==> config.mk <==
export PLATFORM = asap7
export DESIGN_NAME = regbank_cmd_ctrl_flat
export DESIGN_NICKNAME = d
export VERILOG_FILES = /design/src/rtl/regbank_cmd_ctrl_if.sv /design/src/rtl/regbank_cmd_ctrl.sv /design/src/flat_wrapper.sv
export SDC_FILE = /design/constraint.sdc
export NUM_CORES = 1
export LEC_CHECK = 0
export CAP_MARGIN = 25
export CORE_MARGIN = 1
export CORE_UTILIZATION = 50
export CORNER = TC
export DETAILED_ROUTE_END_ITERATION = 6
export DONT_BUFFER_PORTS = 1
export PLACE_DENSITY = 0.7
export SLEW_MARGIN = 5
export SYNTH_ARGS = -nofsm -noshare
export SYNTH_HDL_FRONTEND = slang
export SYNTH_SLANG_ARGS = --single-unit
==> constraint.sdc <==
# times in ps, capacitances in fF
create_clock -name clk -period 240 [get_ports clk]
set_input_delay 36 -clock clk [delete_from_list [all_inputs] [get_ports clk]]
set_output_delay 36 -clock clk [all_outputs]
set_load 3 [all_outputs]
==> src/rtl/regbank_cmd_ctrl_if.sv <==
// Command/response channel between an upstream requester and regbank_cmd_ctrl.
// master: the requester side; slave: the controller side.
interface regbank_cmd_ctrl_if #(
   parameter int unsigned ADDR_W = 4,
   parameter int unsigned DATA_W = 16
);

   logic              cmd_valid;
   logic              cmd_ready;
   logic              cmd_write;
   logic [ADDR_W-1:0] cmd_addr;
   logic [DATA_W-1:0] cmd_wdata;

   logic              rsp_valid;
   logic              rsp_ready;
   logic [DATA_W-1:0] rsp_rdata;
   logic              rsp_err;

   modport master (
      output cmd_valid, cmd_write, cmd_addr, cmd_wdata, rsp_ready,
      input  cmd_ready, rsp_valid, rsp_rdata, rsp_err
   );

   modport slave (
      input  cmd_valid, cmd_write, cmd_addr, cmd_wdata, rsp_ready,
      output cmd_ready, rsp_valid, rsp_rdata, rsp_err
   );

endinterface

==> src/rtl/regbank_cmd_ctrl.sv <==
// Upstream command controller for the 14 x 16-bit register bank.
// Takes one read/write command at a time, range-checks the address, drives the
// bank strobes, captures read data and returns one response per command.
// Optional feature macro: REGBANK_CMD_STATS_EN adds saturating write/read/error
// response counters (stat_*_cnt_o).
module regbank_cmd_ctrl #(
   parameter int unsigned NUM_REGS = 14,
   parameter int unsigned ADDR_W   = 4,
   parameter int unsigned DATA_W   = 16
`ifdef REGBANK_CMD_STATS_EN
   ,
   parameter int unsigned STAT_W   = 16
`endif
) (
   input  logic                 clk,
   input  logic                 rst,
   regbank_cmd_ctrl_if.slave    bus_io,
   output logic                 busy_o,
   output logic                 bank_write_en_o,
   output logic                 bank_read_en_o,
   output logic [ADDR_W-1:0]    bank_addr_o,
   output logic [DATA_W-1:0]    bank_data_in_o,
`ifdef REGBANK_CMD_STATS_EN
   output logic [STAT_W-1:0]    stat_wr_cnt_o,
   output logic [STAT_W-1:0]    stat_rd_cnt_o,
   output logic [STAT_W-1:0]    stat_err_cnt_o,
`endif
   input  logic [DATA_W-1:0]    bank_data_out_i
);

   typedef enum logic [2:0] {
      StIdle,
      StWr,
      StRd,
      StRdCap,
      StResp
   } state_e;

   // One extra bit so NUM_REGS == 2**ADDR_W still compares correctly.
   localparam logic [ADDR_W:0] NumRegsCmp = (ADDR_W + 1)'(NUM_REGS);

   state_e state_q, state_d;

   logic              cmd_ready_q, cmd_ready_d;
   logic              busy_q, busy_d;
   logic              bank_write_en_q, bank_write_en_d;
   logic              bank_read_en_q, bank_read_en_d;
   logic [ADDR_W-1:0] bank_addr_q, bank_addr_d;
   logic [DATA_W-1:0] bank_data_in_q, bank_data_in_d;
   logic              rsp_valid_q, rsp_valid_d;
   logic              rsp_err_q, rsp_err_d;
   logic [DATA_W-1:0] rsp_rdata_q, rsp_rdata_d;

   logic cmd_accept;
   logic addr_ok;
   logic rsp_accept;

   assign cmd_accept = (state_q == StIdle) && bus_io.cmd_valid;
   assign addr_ok    = ({1'b0, bus_io.cmd_addr} < NumRegsCmp);
   assign rsp_accept = (state_q == StResp) && bus_io.rsp_ready;

   // State register.
   always_ff @(posedge clk) begin
      if (rst) begin
         state_q <= StIdle;
      end else begin
         state_q <= state_d;
      end
   end

   // Next-state decode.
   always_comb begin
      state_d = state_q;
      unique case (state_q)
         StIdle: begin
            if (cmd_accept) begin
               if (!addr_ok) begin
                  state_d = StResp;
               end else if (bus_io.cmd_write) begin
                  state_d = StWr;
               end else begin
                  state_d = StRd;
               end
            end
         end
         StWr:    state_d = StResp;
         StRd:    state_d = StRdCap;
         StRdCap: state_d = StResp;
         StResp: begin
            if (bus_io.rsp_ready) begin
               state_d = StIdle;
            end
         end
         default: state_d = StIdle;
      endcase
   end

   // Next values of the registered outputs; strobes and flags follow the next state so
   // they are aligned with the cycle the FSM spends in that state.
   always_comb begin
      cmd_ready_d     = (state_d == StIdle);
      busy_d          = (state_d != StIdle);
      bank_write_en_d = (state_d == StWr);
      bank_read_en_d  = (state_d == StRd);
      rsp_valid_d     = (state_d == StResp);
      bank_addr_d     = bank_addr_q;
      bank_data_in_d  = bank_data_in_q;
      rsp_err_d       = rsp_err_q;
      rsp_rdata_d     = rsp_rdata_q;
      unique case (state_q)
         StIdle: begin
            if (cmd_accept) begin
               rsp_err_d   = !addr_ok;
               rsp_rdata_d = '0;
               // Erroring commands never touch the bank pins.
               if (addr_ok) begin
                  bank_addr_d = bus_io.cmd_addr;
                  if (bus_io.cmd_write) begin
                     bank_data_in_d = bus_io.cmd_wdata;
                  end
               end
            end
         end
         StRdCap: rsp_rdata_d = bank_data_out_i;
         StResp: begin
            if (rsp_accept) begin
               rsp_err_d   = 1'b0;
               rsp_rdata_d = '0;
            end
         end
         default: ;
      endcase
   end

   // Output registers.
   always_ff @(posedge clk) begin
      if (rst) begin
         cmd_ready_q     <= 1'b1;
         busy_q          <= 1'b0;
         bank_write_en_q <= 1'b0;
         bank_read_en_q  <= 1'b0;
         bank_addr_q     <= '0;
         bank_data_in_q  <= '0;
         rsp_valid_q     <= 1'b0;
         rsp_err_q       <= 1'b0;
         rsp_rdata_q     <= '0;
      end else begin
         cmd_ready_q     <= cmd_ready_d;
         busy_q          <= busy_d;
         bank_write_en_q <= bank_write_en_d;
         bank_read_en_q  <= bank_read_en_d;
         bank_addr_q     <= bank_addr_d;
         bank_data_in_q  <= bank_data_in_d;
         rsp_valid_q     <= rsp_valid_d;
         rsp_err_q       <= rsp_err_d;
         rsp_rdata_q     <= rsp_rdata_d;
      end
   end

   assign bus_io.cmd_ready = cmd_ready_q;
   assign bus_io.rsp_valid = rsp_valid_q;
   assign bus_io.rsp_err   = rsp_err_q;
   assign bus_io.rsp_rdata = rsp_rdata_q;
   assign busy_o           = busy_q;
   assign bank_write_en_o  = bank_write_en_q;
   assign bank_read_en_o   = bank_read_en_q;
   assign bank_addr_o      = bank_addr_q;
   assign bank_data_in_o   = bank_data_in_q;

`ifdef REGBANK_CMD_STATS_EN
   logic              is_wr_q;
   logic [STAT_W-1:0] stat_wr_q, stat_rd_q, stat_err_q;

   // Response statistics, counted on the response handshake and saturating at all-ones.
   always_ff @(posedge clk) begin
      if (rst) begin
         is_wr_q    <= 1'b0;
         stat_wr_q  <= '0;
         stat_rd_q  <= '0;
         stat_err_q <= '0;
      end else begin
         if (cmd_accept) begin
            is_wr_q <= bus_io.cmd_write;
         end
         if (rsp_accept) begin
            if (rsp_err_q) begin
               if (stat_err_q != '1) stat_err_q <= stat_err_q + 1'b1;
            end else if (is_wr_q) begin
               if (stat_wr_q != '1) stat_wr_q <= stat_wr_q + 1'b1;
            end else begin
               if (stat_rd_q != '1) stat_rd_q <= stat_rd_q + 1'b1;
            end
         end
      end
   end

   assign stat_wr_cnt_o  = stat_wr_q;
   assign stat_rd_cnt_o  = stat_rd_q;
   assign stat_err_cnt_o = stat_err_q;
`endif

endmodule

==> src/flat_wrapper.sv <==
// flat-port wrapper written by rule: the top's interface ports become plain ports
module regbank_cmd_ctrl_flat 
#(
   parameter int unsigned NUM_REGS = 14,
   parameter int unsigned ADDR_W   = 4,
   parameter int unsigned DATA_W   = 16

)
  (clk, rst, busy_o, bank_write_en_o, bank_read_en_o, bank_addr_o, bank_data_in_o, bank_data_out_i, bus_io_cmd_valid, bus_io_cmd_write, bus_io_cmd_addr, bus_io_cmd_wdata, bus_io_rsp_ready, bus_io_cmd_ready, bus_io_rsp_valid, bus_io_rsp_rdata, bus_io_rsp_err);
  regbank_cmd_ctrl_if #(.ADDR_W(ADDR_W), .DATA_W(DATA_W)) bus_io_i ();
  input  logic clk;
  input  logic rst;
  output logic busy_o;
  output logic bank_write_en_o;
  output logic bank_read_en_o;
  output logic [ADDR_W-1:0] bank_addr_o;
  output logic [DATA_W-1:0] bank_data_in_o;
  input  logic [DATA_W-1:0] bank_data_out_i;
  input wire logic [$bits(bus_io_i.cmd_valid)-1:0] bus_io_cmd_valid;
  input wire logic [$bits(bus_io_i.cmd_write)-1:0] bus_io_cmd_write;
  input wire logic [$bits(bus_io_i.cmd_addr)-1:0] bus_io_cmd_addr;
  input wire logic [$bits(bus_io_i.cmd_wdata)-1:0] bus_io_cmd_wdata;
  input wire logic [$bits(bus_io_i.rsp_ready)-1:0] bus_io_rsp_ready;
  output wire logic [$bits(bus_io_i.cmd_ready)-1:0] bus_io_cmd_ready;
  output wire logic [$bits(bus_io_i.rsp_valid)-1:0] bus_io_rsp_valid;
  output wire logic [$bits(bus_io_i.rsp_rdata)-1:0] bus_io_rsp_rdata;
  output wire logic [$bits(bus_io_i.rsp_err)-1:0] bus_io_rsp_err;
  assign bus_io_i.cmd_valid = bus_io_cmd_valid;
  assign bus_io_i.cmd_write = bus_io_cmd_write;
  assign bus_io_i.cmd_addr = bus_io_cmd_addr;
  assign bus_io_i.cmd_wdata = bus_io_cmd_wdata;
  assign bus_io_i.rsp_ready = bus_io_rsp_ready;
  assign bus_io_cmd_ready = bus_io_i.cmd_ready;
  assign bus_io_rsp_valid = bus_io_i.rsp_valid;
  assign bus_io_rsp_rdata = bus_io_i.rsp_rdata;
  assign bus_io_rsp_err = bus_io_i.rsp_err;
  regbank_cmd_ctrl #(.NUM_REGS(NUM_REGS), .ADDR_W(ADDR_W), .DATA_W(DATA_W)) u_core (.clk(clk), .rst(rst), .bus_io(bus_io_i), .busy_o(busy_o), .bank_write_en_o(bank_write_en_o), .bank_read_en_o(bank_read_en_o), .bank_addr_o(bank_addr_o), .bank_data_in_o(bank_data_in_o), .bank_data_out_i(bank_data_out_i));
endmodule
Yosys cells after proc, flatten, opt, wreduce, memory -nomap -nowiden
Cells that the tools add are included.
{"block": "word_totals", "ff_bits": 45, "in_bits": 41, "output_inout_bits": 42, "wordCells": 44}
{"block": "classes", "order_cmp": 1, "eq_ne": 9, "mux": 11, "reduce_logical": 13}
{"cell": "$pmux W16 S3", "count": 1}
{"cell": "$mux W16", "count": 2}
{"cell": "$pmux W3 S4", "count": 1}
{"cell": "$eq A3 B2 Y1 const B", "count": 3}
{"cell": "$mux W3", "count": 3}
{"cell": "$reduce_and A3 Y1", "count": 3}
{"cell": "$eq A3 B1 Y1 const B", "count": 2}
{"cell": "$eq A3 B3 Y1 const B", "count": 2}
{"cell": "$logic_not A3 Y1", "count": 2}
{"cell": "$reduce_bool A3 Y1", "count": 2}
{"cell": "$lt A4 B4 Y1 const B", "count": 1}
{"cell": "$ne A2 B1 Y1 const B", "count": 2}
{"cell": "$reduce_and A4 Y1", "count": 1}
{"cell": "$logic_and A1 B1 Y1", "count": 2}
{"cell": "$mux W1", "count": 2}
{"cell": "$mux W2", "count": 1}
{"cell": "$pmux W1 S2", "count": 1}
{"cell": "$reduce_bool A2 Y1", "count": 1}
{"cell": "$reduce_or A2 Y1", "count": 1}
{"cell": "$logic_not A1 Y1", "count": 1}

Logic depth before layout (Yosys ltp)
Gate-level depths: netlist of the first run.
{"block": "depth", "ltp_word": 5, "ltp_mapped": 6, "ltp_nobuf": 4}

Worst setup path after synthesis of the first run
No wires, ideal clock.
{"block": "synth_timing", "kind": "flip-flop to flip-flop", "from": "reg u_core.state_q[0]", "to": "reg u_core.bank_data_in_q[15], in the netlist u_core.bank_data_in_o[15]", "setup_ps": 20.2, "arrival_ps": 213.6, "required_time_ps": 219.8, "setup_slack_ps": 6.2, "path_stages_with_launch": 6, "n_path_buf": 2, "synth_period_minus_slack_ps": 233.8, "cell_sequence": "DFFHQNx1 -> AND4x1 -> BUFx6f -> AND3x4 -> BUFx3 -> OA211x2"}
{"block": "synth_via", "elab_chain_cells": 3}
{"element": "from (decl)", "line": "regbank_cmd_ctrl.sv:42", "source": "state_e state_q, state_d;"}
{"element": "from (signal assigned)", "line": "regbank_cmd_ctrl.sv:65", "source": "state_q <= StIdle;"}
{"element": "from (signal assigned)", "line": "regbank_cmd_ctrl.sv:67", "source": "state_q <= state_d;"}
{"element": "$logic_not A3 Y1 (*)", "line": "regbank_cmd_ctrl.sv:58, regbank_cmd_ctrl.sv:110"}
{"element": "$logic_and A1 B1 Y1", "line": "regbank_cmd_ctrl.sv:58", "source": "assign cmd_accept = (state_q == StIdle) && bus_io.cmd_valid;"}
{"element": "$reduce_and A4 Y1 (no line) (*)"}
{"element": "to (signal assigned)", "line": "regbank_cmd_ctrl.sv:153", "source": "bank_data_in_q <= bank_data_in_d;"}
{"element": "to (decl)", "line": "regbank_cmd_ctrl.sv:49", "source": "logic [DATA_W-1:0] bank_data_in_q, bank_data_in_d;"}
Every way passes the cells marked *; elsewhere a longest branch is shown, timed or not.
A chain may end at the register's enable or synchronous reset.

Worst setup path in the final report of the first run
{"block": "layout_timing", "from": "reg u_core.state_q[2]", "to": "reg u_core.rsp_rdata_q[15], in the netlist u_core.bus_io.rsp_rdata[15]"}
{"block": "layout_via", "elab_chain_cells": 4, "elab_cells_between_ends": 10, "cone_classes": "4 x eq/ne; 1 x mux; 5 x reduce/logical"}
{"element": "$eq A3 B3 Y1 / $logic_not A3 Y1 (equally long branches)", "line": "regbank_cmd_ctrl.sv:60, regbank_cmd_ctrl.sv:110, regbank_cmd_ctrl.sv:58"}
{"element": "$logic_and A1 B1 Y1 (on tied branches)", "line": "regbank_cmd_ctrl.sv:60, regbank_cmd_ctrl.sv:58"}
{"element": "$ne A2 B1 Y1 (no line)"}
{"element": "$reduce_and A3 Y1 (no line)"}
{"element": "to (signal assigned)", "line": "regbank_cmd_ctrl.sv:156", "source": "rsp_rdata_q <= rsp_rdata_d;"}
{"element": "to (decl)", "line": "regbank_cmd_ctrl.sv:52", "source": "logic [DATA_W-1:0] rsp_rdata_q, rsp_rdata_d;"}
Parallel ways exist; a longest one is shown, timed or not.

==> results of run 1 <==
==> worst max-delay path by stage <==
stage,start,to
3_3_place_gp,u_core.state_q[2],u_core.bus_io.rsp_rdata[7]
4_1_cts,u_core.state_q[2],u_core.bus_io.rsp_rdata[14]
3_5_place_dp,u_core.state_q[2],u_core.bus_io.rsp_rdata[5]
2_1_floorplan,u_core.state_q[0],u_core.bank_data_in_o[15]
6_report,u_core.state_q[2],u_core.bus_io.rsp_rdata[15]
5_1_grt,u_core.state_q[2],u_core.bus_io.rsp_rdata[6]
==> cells in the mapped netlist, drive strengths merged <==
cell     n
DFFHQN  44
AO221    2
AOI21    1
AND2    17
NOR2     2
OAI21    2
AO21     3
OR3      3
AND3     4
AND4     3
OR2     16
BUF     11
NAND3    2
OA21    22
NAND2    2
INV     50
OA211   33
==> metal layers <==
layer | share of wire (%) | vias to the layer above
M2 | 35 | 918
M5 | 8.7 | 0
M7 | 0 | -
M1 | - | 763
M4 | 14 | 49
M3 | 42 | 128
M6 | 0 | 0
==> placed cells by master (no fill, tap or decap), drive strengths merged <==
cell     n
OR2     16
NAND3    2
OA211   33
OR3      3
AO21     3
AND4     3
INV     51
AND3     4
DFFHQN  44
OA21    22
NAND2    2
AO221    2
NOR2     2
OAI21    2
AND2    17
BUF     41
AOI21    1
==> sequential cells by signal, indices dropped and copies added, names as in the netlist, 3 cells and up <==
signal                   flops
u_core.bank_data_in_o       16
u_core.bank_addr_o           4
u_core.state_q               3
u_core.bus_io.rsp_rdata     16
==> area by class of cell <==
type	count	area share [%]
clock buffers	7	3.13
clock inverters	1	0.227
inverters	50	6.84
multi-input cells	112	36.6
flip-flops and latches	44	39.9
well taps	54	4.89
repair buffers	34	8.43
==> worst register-to-register path: stages, from the launching register on <==
cell and delay [ps]:
DFFHQNx1 62, BUFx3 25, INVx2 18, OR3x2 55, OA211x2 48, OA21x2 24
==> power groups by stage <==
stage	registers [W]	clock network [W]	logic (W)
5_1_grt	0.000240	0.000162	0.0000865
6_report	0.000239	0.000154	0.0000824
2_1_floorplan	0.000250	0	0.0000663
3_5_place_dp	0.000249	0	0.0000747
4_1_cts	0.000239	0.000156	0.0000830
3_3_place_gp	0.000249	0	0.0000744
==> cells by family after synthesis <==
| kind of cell | synth area share, % |
|---|---|
| buf+inv | 11.4 |
| flops | 46.2 |
| compound gates | 25.2 |
| simple gates | 17.2 |
==> per-stage QoR <==
stage                     util (%)  total power [W]  instance area (um^2)  std cells  setup slack (ps)
after floorplan                  -         0.000316                  27.8        217              6.24
after global placement        54.1         0.000323                  29.2        268              3.50
after detailed placement      54.1         0.000324                  29.2        268            -0.179
after CTS                     59.7         0.000478                  32.2        302              9.90
after global routing          59.7         0.000488                  32.2        302              4.87
final                         59.7         0.000475                  32.2        302              7.78
==> what timing repair did <==
action,in CTS,in global routing
resized for setup,1,0
endpoints found under the hold margin,26,0
setup endpoints to repair,16,0
hold buffers,26,0
==> results.txt, run 1 <==
- Iteration-0 DRC count of the detailed router: 38
- Clock buffers created by TritonCTS: 5
* Min Hold Slack: 4.74 ps
- The total overflow left after global routing is 0.
- Port-buffer cells: 0
- By area the synthesized netlist is led by DFFHQNx1 (46%), OA211x2 (14%), OA21x2 (8.1%).
* Sequential area share after synthesis: 46.2%
* Data arrival time of the critical path: 288 ps
- For this run, global-route usage on M2 was measured as 14.4%.
* Overall routed net length: 508 um
- For this design the static power due to leakage is 31.3 nW.
* Via count of the first global-routing pass: 1842
* Buffer count from post-CTS setup fixing: 0
- Number of unique standard cell types used by synthesis: 24
* Part of the total power dissipated in the clock network: 32.4%
* Reg-to-reg slack, setup: 8 ps
* Achievable Freq: 4.31 GHz
- Area growth, synth to finish: 15.9%
- Post-Synthesis Cell Area: 27.8 um^2
- The worst hold path begins at bus_io_cmd_wdata[10].
* Layer carrying the most global-route usage: M2
- For the pin with the worst max-slew slack, the measured transition is 75.2 ps.
- Result of the run: finished clean
- For this design the ratio of total power to cell area is 14800 mW/mm^2.
- Dividing the detail-routed wire length by the instance count gives 1.68 um.
* Std-Cell Rows: 27
* Endpoints failing hold: 0
* Combinational fraction of design power: 17.3%
- Cell breakdown of the critical path: BUFx3 -> INVx2 -> OR3x2 -> OA211x2 -> OA21x2
- Post-route fraction of the period consumed by the critical path: 96.8%
- Total iterations of the first detailed-routing run: 4
- The critical path contains buffers and inverters numbering 2 combined.
- The core region is approximately 54 um^2.
* Endpoint of the worst register-to-register path: u_core.bus_io.rsp_rdata[15]
- Setup repair after global routing left no endpoint under its margin.
* GR Layer Usage M3: between 10% and 20%
- The detailed router put a total of around 180 um of wire on M2.
- During I/O placement, the number of pins put on the boundary was 83.
- Max-cap violation count: 0
* Number of stages on the worst setup path: 5
- Detailed placement HPWL: 365 um
- Counting cells, the worst reg-to-reg path comes to 5.
- The repair_antennas step left the layout with diodes totalling 0.
- The clock reaches the later pin of the worst-skew pair after 55 ps.
- Endpoint of the worst hold-timing path: u_core.bank_data_in_o[10]
- Clock period minus final worst setup slack: between 200 and 250 ps
* Max incr delay on CP: 62 ps
- The number of nets in the synthesized netlist is 258.
- Entering global routing, the biggest net connects 42 pins.
* Worst EP required: 296 ps
- In this run the worst hold path is classified as input port to register.
- Floorplan die height: 9.45 um
- Type of element launching the critical path: register
* P_sw: 0.000124 W
- Net Sw Frac: 26.1%
- Final count of negative-setup-slack endpoints: 0
- In the routed design, unresolved DRC markers number 0.
* Clock Path Buffers: 2
- TritonCTS built the clock tree.
* M4 GRT Util: 4.72%
* Path type of the worst setup path: register to register
- The floorplan step defined a die boundary enclosing 89.3 um^2.
- Total number of vias: around 1900
* Register bit total from synthesis: 44
- Warnings, synthesis: 1
* Fin nets: 288
- Clock root buffer master: BUFx2
* Category of the worst setup path capture point: register
- The filler cells instantiated in the layout total 286.
- Final setup skew: roughly 5.6 ps
- The sequential cells in the finished layout cover a total of 12.8 um^2.
- M4 wire length: 70 um
- The number of pins exceeding their max-slew limit in the final report is 0.
- Clock-pin slew was measured on the worst setup and hold paths at roughly 43 ps.
* Initial core utilization: 51.5%
- Wire length of the first global-routing pass: 809 um
- GPL Wtd Cong: roughly 0.53
- Internal power comes to 0.000351 W.
- Across the VDD grid, the largest voltage drop is 3.16 mV.
- The detail route stage leaves a number of antenna-violating nets equal to 0.
- Hold depth: 3
* Synthesized area divided by synthesized cell count: around 0.13 um^2
- In this run, flip-flops and latches consume roughly half of the power.
- Max H-tree Level: 2
- In the final layout, the share of cells above drive strength 1 is 54.4%.
* Standard cell with the maximum stage delay on the critical path: DFFHQNx1
* Detailed-routed wire length on M3: 212 um
- Number of clock sinks: 44
- Floorplan die width: about 9.5 um
- In this run the tightest slew margin relative to its limit is 76.5%.
- Category of cells accounting for the largest share of critical-path delay: compound AO/OA/AOI/OAI gates
- Number of instances in the synthesized netlist: 217
- Multi-input gate area in the final layout: 11.8 um^2
* Accumulated negative setup slack: 0 ps
- Along the worst path, the maximum fanout reaches 16.
- Dividing the detail-routed via count by the number of cells gives between 6 and 7.
* Library cell with the largest summed area after synthesis: DFFHQNx1
- All-layer global routing usage: 7.18%
* Share of the synthesized area in the top cell type: ~46%
- Worst flop-to-flop path startpoint: u_core.state_q[2]
Note: power is estimated with default switching activity, not from simulation.
==> run 2, diff against run 1 <==
Settings changed: BUFFER_PORTS_ARGS set to -buffer_cell BUFx2_ASAP7_75t_R, CORE_UTILIZATION 50 to 45, DONT_BUFFER_PORTS 1 to unset, PLACE_DENSITY 0.7 to 0.8, SETUP_SLACK_MARGIN set to 2.0.
==> run 2 against run 1 <==
Net effect:
- power increased by 2.7%
- critical path depth unchanged
- critical endpoint is now u_core.bank_addr_o[2]
- utilization increased by 2.5 points
- fmax increased by 2.3%
- clock-buffer cell count unchanged
==> results.txt, run 2 (synthesized netlist as in run 1, its figures left out) <==
- The cell family contributing the most delay on the critical path is simple AND/OR/NAND/NOR gates.
- Setup repair after global routing left no endpoint under its margin.
- Clock tree from TritonCTS: built
* Most frequent cells in the layout: BUFx2 (88), INVx1 (49), DFFHQNx1 (44)
- Share of total power in sequential cells: 49.0% (-1.3 points)
- The final instance count without filler cells is 363 (+20%).
- Final count of negative-setup-slack endpoints: 0 (unchanged)
- The biggest fanout along the worst timing path came to 8 (-8).
* Via count normalized by instance count: 5.83 (-5.2%)
* Most common cell after layout, fill and taps aside: BUFx2
* Achievable Freq: 4.41 GHz (+2.3%)
- The number of max-capacitance violations reported came to 0 (unchanged).
* Pin count of the biggest net entering global routing: 23 (-45%)
- Path type of the worst min-delay path: input port to register
* Final routed wire length divided by cell count: 1.50 um (-11%)
* P_sw: 0.000125 W (+0.74%)
* Critical path buffer and inverter count: 2 (unchanged)
- The via count of the first global-routing pass is 2104 (+14%).
* All-layer global routing usage: 7.02% (-0.16 points)
* Port-buffer cells: 82 (+82)
- Relative to the synthesized area, the layout overhead comes to 31.6%.
* Initial core utilization: 47.2% (-4.3 points)
- The number of pins exceeding their max-slew limit in the final report came to 0 (unchanged).
- The M2 routed wirelength after detailed routing was 212 um (+18%).
* Overall power consumption: 0.000488 W (+2.7%)
- The final critical-path required period was 227 ps (-5.26 ps).
- The minimum setup slack in the final design was 13.0 ps (+5.26 ps).
* Endpoints failing hold: 0 (unchanged)
- Worst vdd ir: 3.34 mV (+5.6%)
- The proportion of layout cells with a drive suffix above 1 is 63.2% (+8.8 points).
- Data arrival time of the critical path: 270 ps (-18 ps)
* Total iterations of the first detailed-routing run: 3 (-1)
- The final estimated routing congestion in global placement is 0.531 (unchanged).
- The overflow left after global routing came to 0 (unchanged).
- Among all stages on the critical path, the largest delay is contributed by DFFHQNx1.
* Buffer count from post-CTS setup fixing: 0 (unchanged)
- Tightest slew margin relative to the limit: 76.9% (+0.42 points)
- The number of DRC violations after detailed-routing iteration 0 came to 31 (-18%).
- Post-Place Cells: 355 (+32%)
- Post-route DRC violation count: 0 (unchanged)
- Top-level I/O count: 83 (unchanged)
* Final setup skew: 5.48 ps (-0.101 ps)
- Cell breakdown of the critical path: AND4x1 -> BUFx3 -> NAND2x1 -> AO221x1 -> INVx1
- The floorplan core area is 58.8 um^2 (+9.0%).
- Fin nets: 348 (+21%)
- LEAKAGE: 37.3 nW (+19%)
- Post-route fraction of the period consumed by the critical path: 94.6% (-2.2 points)
* Wire length of the first global-routing pass: 893 um (+10%)
- The part of the power in combinational logic came to 20.6% (+3.3 points).
- The level count of the clock H-tree is 2 (unchanged).
- The final core utilization came to 62.1% (+2.5 points).
- The detailed placer's ending HPWL came to 433 um (+19%).
- Uppermost metal layer occupied by signal nets: M5
* Clock root buffer master: BUFx2
- The CTS buffer count is 5 (unchanged).
* Number of clock sinks: 44 (unchanged)
* Net Sw Frac: 25.6% (-0.50 points)
* Path type of the worst setup path: register to register
- Type of element launching the critical path: register
* Internal power: 0.000363 W (+3.4%)
- The count of fill cells added during filler insertion is 323 (+13%).
- The longest individual stage delay on the worst path was 62 ps (about the same).
- The number of antenna-violating nets in the routed design is 0 (unchanged).
- The actual slew at the worst max-slew pin came to 73.9 ps (-1.34 ps).
- The clock power share was 30.4% (-2.0 points).
- Post-Place Worst Slack: 7.67 ps (+7.85 ps)
* Detailed-routed wire length on M3: 229 um (+8.0%)
- Pwr dens: 13400 mW/mm^2 (-9.5%)
- Floorplan die width: 9.85 um (+4.3%)
- The clock network latency to the later pin of the worst-skew pair came to 55 ps (about the same).
- Total number of vias: 2117 (+14%)
- The run finished with clean final reports.
- Worst EP required: 283 ps (-13 ps)
- The total length of routed M4 wires came to 69 um (-1.4%).
- Overall routed net length: 546 um (+7.5%)
* Floorplan die height: 9.85 um (+4.3%)
- The clock transition at the registers of the reported paths was 40 ps (-2 ps).
- The die area was 97.1 um^2 (+8.7%).
- Accumulated negative setup slack: 0 ps (unchanged)
- Std-Cell Rows: 28 (+3.7%)
- Clock Path Buffers: 2 (unchanged)
- Antenna diode count: 0 (unchanged)
* Category of the worst setup path capture point: register
[run 2: tightest hold or removal path, delay by kind of cell]
family                 cells  cell delay [ps]
buffers and inverters      2               26
AND/OR/NAND/NOR            1               17
[run 2: per-layer routing]
| layer | up-vias | GRT usage (%) |
|---|---|---|
| M7 | - | 0 |
| M3 | 141 | 12.6 |
| M5 | 0 | 3.34 |
| M2 | 1055 | 14.5 |
| M1 | 883 | - |
| M4 | 38 | 4.24 |
| M6 | 0 | 0 |
[run 2: timing repair]
item	in CTS	in global routing
resized for setup	1	0
hold buffers	0	1
setup endpoints to repair	2	0
endpoints found under the hold margin	0	1
[run 2: through the flow]
stage | hold WS [ps] | area [um^2]
after floorplan | 38.1 | 27.8
after global placement | 65.5 | 35.4
after detailed placement | 66.4 | 35.4
after CTS | 1.43 | 36.5
after global routing | 1.54 | 36.5
final | 5.66 | 36.5
[run 2: power by group through the flow]
stage,combinational [W],clock [W],sequential (W)
after floorplan,0.0000663,0,0.000250
final,0.000101,0.000148,0.000239
after CTS,0.000101,0.000150,0.000239
after global routing,0.000106,0.000156,0.000240
after detailed placement,0.000101,0,0.000249
after global placement,0.000100,0,0.000249
[run 2: final timing paths]
| kind | from | endpoint | slack [ps] | cells past startpoint |
|---|---|---|---|---|
| min reg2reg | u_core.bank_addr_o[3] | u_core.bank_addr_o[3] | 69 | 2 |
| max | u_core.state_q[1] | u_core.bank_addr_o[2] | 13 | 5 |
| max reg2reg | u_core.state_q[1] | u_core.bank_addr_o[2] | 13 | 5 |
| min | rst | u_core.bank_read_en_o | 6 | 3 |
[run 2: cell type report]
cell class	instances	area [um^2]	area share [%]
inverters	50	2.20	6.03
repair buffers	94	7.07	19.4
multi-input cells	112	11.8	32.3
well taps	56	1.63	4.47
flip-flops and latches	44	12.8	35.1
clock buffers	7	1.01	2.75
==> run 3, diff against run 2 <==
Settings changed: ABC_AREA set to 1, CORE_UTILIZATION 45 to 46, GPL_TIMING_DRIVEN set to 0.
==> run 3 against run 2 <==
Net effect:
- critical path depth is 1 higher
- final cell count is 18% higher
- area after synthesis up 13%
- combinational power rose by 38%
- clock skew rose by 0.61 ps
- worst hold slack improved by 1.7 ps
- sequential power about the same
- worst setup slack lost 0.35 ps
- design area increased by 19%
- non-clock buffer count grew 43
- utilization is 3.4 points higher
- critical path type unchanged
- critical endpoint is now u_core.bank_data_in_o[5]
- largest power group unchanged
==> results.txt, run 3 <==
- The post-synthesis cell area was 31.3 um^2 (+13%).
- Most common cell after layout, fill and taps aside: BUFx2
- The final critical-path required period was 227 ps (+0.352 ps).
- Accumulated negative setup slack: 0 ps (unchanged)
* Post-route DRC violation count: 0 (unchanged)
- The fraction of synthesis flops using an asynchronous set or reset pin was 0% (unchanged).
- The synthesized design spends more area on one cell type than any other, namely DFFHQNx1.
* Wire length of the first global-routing pass: 970 um (+8.6%)
- Core Area: 66.5 um^2 (+13%)
- The overflow left after global routing came to 0 (unchanged).
* Port-buffer cells: 81 (-1.2%)
- The clock transition at the registers of the reported paths is 43 ps (+3 ps).
- Register bit total from synthesis: 44 (unchanged)
- The count of yosys warnings during synthesis came to 1 (unchanged).
- The top cell types in the final layout, fill and taps aside, are BUFx2 (124), INVx1 (48), DFFHQNx1 (43).
* Number of instances in the synthesized netlist: 233 (+7.4%)
- The routed via count came to 2257 (+6.6%).
- The number of unique standard cell types used by synthesis came to 24 (unchanged).
- The signal on the critical path passes through NAND2x2 -> NOR2x2 -> NAND3x2 -> BUFx4f -> OAI21x1 -> NOR2x1.
- GPL Wtd Cong: 0.531 (unchanged)
- Sequential area share after synthesis: 41.0% (-5.2 points)
- Final count of negative-setup-slack endpoints: 0 (unchanged)
- The power after layout was 0.000536 W (+9.8%).
* Min Hold Slack: 7.38 ps (+1.72 ps)
- Pwr dens: 12300 mW/mm^2 (-7.9%)
- The worst clock skew is 6.09 ps (+0.609 ps).
* Number of cell instances on the worst register-to-register path: 6 (+1)
- The number of DRC violations after detailed-routing iteration 0 was 45 (+45%).
- The clock network latency to the later pin of the worst-skew pair is 56 ps (+2 ps).
- The die area is 105 um^2 (+8.2%).
- Max H-tree Level: 2 (unchanged)
- The detailed-route wire length is 584 um (+7.0%).
- Reg-to-reg slack, setup: 13 ps (about the same)
- The fmax was 4.40 GHz (-0.15%).
- Total iterations of the first detailed-routing run: 3 (unchanged)
- Type of element launching the critical path: register
* Highest net fanout along the worst path: 10 (+2)
- The worst hold path begins at bus_io_cmd_write.
- Number of fill cells: 341 (+5.6%)
- Category of cells accounting for the largest share of critical-path delay: simple AND/OR/NAND/NOR gates
* Setup repair after global routing missed its margin: no
- The area of all placed cells without fillers came to 43.6 um^2 (+19%).
* Commonest cells in the synthesized netlist: INVx1 (48), DFFHQNx1 (44), AOI21x1 (24), NOR2x1 (19)
- The number of sinks driven by the clock tree came to 44 (unchanged).
- Fin nets: 407 (+17%)
- The number of buffer and inverter stages on the critical path was 1 (-1).
* Antenna diode count: 0 (unchanged)
* Final routed wire length divided by cell count: 1.37 um (-9.1%)
- The number of antenna-violating nets in the routed design is 0 (unchanged).
- The largest net degree at the start of global routing was 15 (-35%).
- Data arrival time of the critical path: 270 ps (about the same)
- The detailed placer's ending HPWL is 438 um (+1.2%).
* Path type of the worst min-delay path: input port to register
* Std-Cell Rows: 30 (+7.1%)
* Worst flop-to-flop path startpoint: u_core.state_q[0]
- The required time of the critical path was 282 ps (about the same).
- Hold depth: 3 (unchanged)
- Endpoint of the worst register-to-register path: u_core.bank_data_in_o[5]
- Top-level I/O count: 83 (unchanged)
* Max incr delay on CP: 73 ps (+10 ps)
* Clock buffers created by TritonCTS: 5 (unchanged)
* Floorplan die width: 10.2 um (+4.0%)
- Yosys instantiated no cell more often than INVx1.
* Endpoints failing hold: 0 (unchanged)
- Initial core utilization: 47.1% (-0.14 points)
* Result of the run: finished clean
- Clock Path Buffers: 2 (unchanged)
- Area growth, synth to finish: 39.2%
* Max-cap violation count: 0 (unchanged)
- The total cell area at the placement stage is 39.0 um^2 (+10%).
* Worst vdd ir: 3.17 mV (-5.0%)
* Category of the worst setup path capture point: register
- Clock tree from TritonCTS: built
- Synthesized Nets: 274 (+6.2%)
- Post-route fraction of the period consumed by the critical path: 94.7% (+0.15 points)
- Main flop type after synthesis: DFFHQNx1
* Path type of the worst setup path: register to register
- Via count of the first global-routing pass: 2318 (+10%)
* Share of the synthesized area in the top cell type: 41.0% (-5.2 points)
- Layout cell share with drive strength beyond 1: 51.2% (-12 points)
- Endpoint of the worst hold-timing path: u_core.bank_read_en_o
* Clock root buffer master: BUFx2
- Sorting the synthesized cells by area gives the leading types as DFFHQNx1 (41%), AOI21x1 (8.9%), NAND3x1 (8.7%).
* Floorplan die height: 10.2 um (+4.0%)
- LEAKAGE: 40.6 nW (+8.9%)
- The actual slew at the worst max-slew pin came to 65.5 ps (-8.38 ps).
- The detailed-route vias per instance is 5.29 (-9.4%).
- Max Transition Viols Final: 0 (unchanged)
* All-layer global routing usage: 7.25% (+0.23 points)
- Tightest slew margin relative to the limit: 79.5% (+2.6 points)
- Standard cell with the maximum stage delay on the critical path: DFFHQNx1
* Synthesized area divided by synthesized cell count: 0.134 um^2 (+5.0%)
==> run 3: cell types whose count changed after synthesis, moves of 5 or more <==
cell | before | now
OA21x2 | 22 | 4
AOI21x1 | 1 | 24
OAI21x1 | 2 | 17
BUFx2 | 8 | 3
NOR2x1 | 2 | 19
NAND3x1 | 1 | 17
OA211x2 | 33 | 0
NAND2x2 | 0 | 13
OR2x2 | 15 | 1
NAND2x1 | 2 | 8
==> run 3: cell families (layout without fill, tap and decap cells) <==
group,count (synthesis),in the layout,synth area share [%]
flops,44,44,41.0
buf+inv,62,196,12.1
simple gates,80,80,29.8
compound gates,47,47,17.2
==> run 3: worst max-delay path by stage <==
stage / end / slack [ps] / start / cells after the start
3_3_place_gp: u_core.bus_io.rsp_rdata[15] / 5 / u_core.state_q[2] / 7
2_1_floorplan: u_core.bus_io.rsp_rdata[10] / 11 / u_core.state_q[2] / 7
6_report: u_core.bank_data_in_o[5] / 13 / u_core.state_q[0] / 6
4_1_cts: u_core.bus_io.rsp_rdata[10] / 3 / u_core.state_q[2] / 7
5_1_grt: u_core.bus_io.rsp_rdata[12] / 3 / u_core.state_q[0] / 7
3_5_place_dp: u_core.bus_io.rsp_rdata[11] / 3 / u_core.state_q[2] / 7
==> run 3: timing repair <==
action                                  4_1_cts  5_1_grt
endpoints found under the setup margin       17       19
hold buffers                                 35        0
resized for setup                             1        1
pin swaps                                     1        2
setup buffers                                 2        8
hold endpoints to repair                     36        0
cloned                                        0        0
==> run 3: worst reg2reg max path, delay by kind of cell, from the launching register on <==
| kind | cells | stage delay, ps |
|---|---|---|
| buffers and inverters | 1 | 36 |
| DFF | 1 | 73 |
| AOI/OAI and AO/OA | 1 | 16 |
| and+or+nand+nor | 4 | 89 |
==> run 3: per-stage QoR <==
step,std cells,worst slack [ps],util [%]
4_1_cts,419,2.61,64.3
6_report,427,12.7,65.5
2_1_floorplan,233,11.4,-
3_5_place_dp,374,3.28,58.6
5_1_grt,427,3.11,65.5
3_3_place_gp,374,5.46,58.6
==> run 3: cell type report <==
| class | instances | area, um^2 | area share (%) |
|---|---|---|---|
| Timing Repair Buffer | 126 | 9.39 | 21.6 |
| Sequential cell | 44 | 12.8 | 29.5 |
| Clock buffer | 7 | 1.01 | 2.31 |
| Inverter | 51 | 2.36 | 5.42 |
| Tap cell | 60 | 1.75 | 4.02 |
| Clock inverter | 1 | 0.0729 | 0.167 |
| Buffer | 11 | 1.44 | 3.31 |
| Multi-Input combinational cell | 127 | 14.7 | 33.7 |
==> run 3: report_power, final <==
| part | internal, W | switching, W |
|---|---|---|
| sequential | 0.000235 | 0.00000707 |
| combinational | 0.0000658 | 0.0000735 |
| clock | 0.0000816 | 0.0000733 |
==> run 3: per-layer routing <==
metal | vias to the layer above | global-route usage [%] | wire length, um
M2 | 1134 | 14.5 | 209
M7 | - | 0 | 0
M3 | 110 | 14.1 | 269
M6 | 0 | 0 | 0
M5 | 0 | 3.02 | 41
M4 | 45 | 3.94 | 63
M1 | 968 | - | -
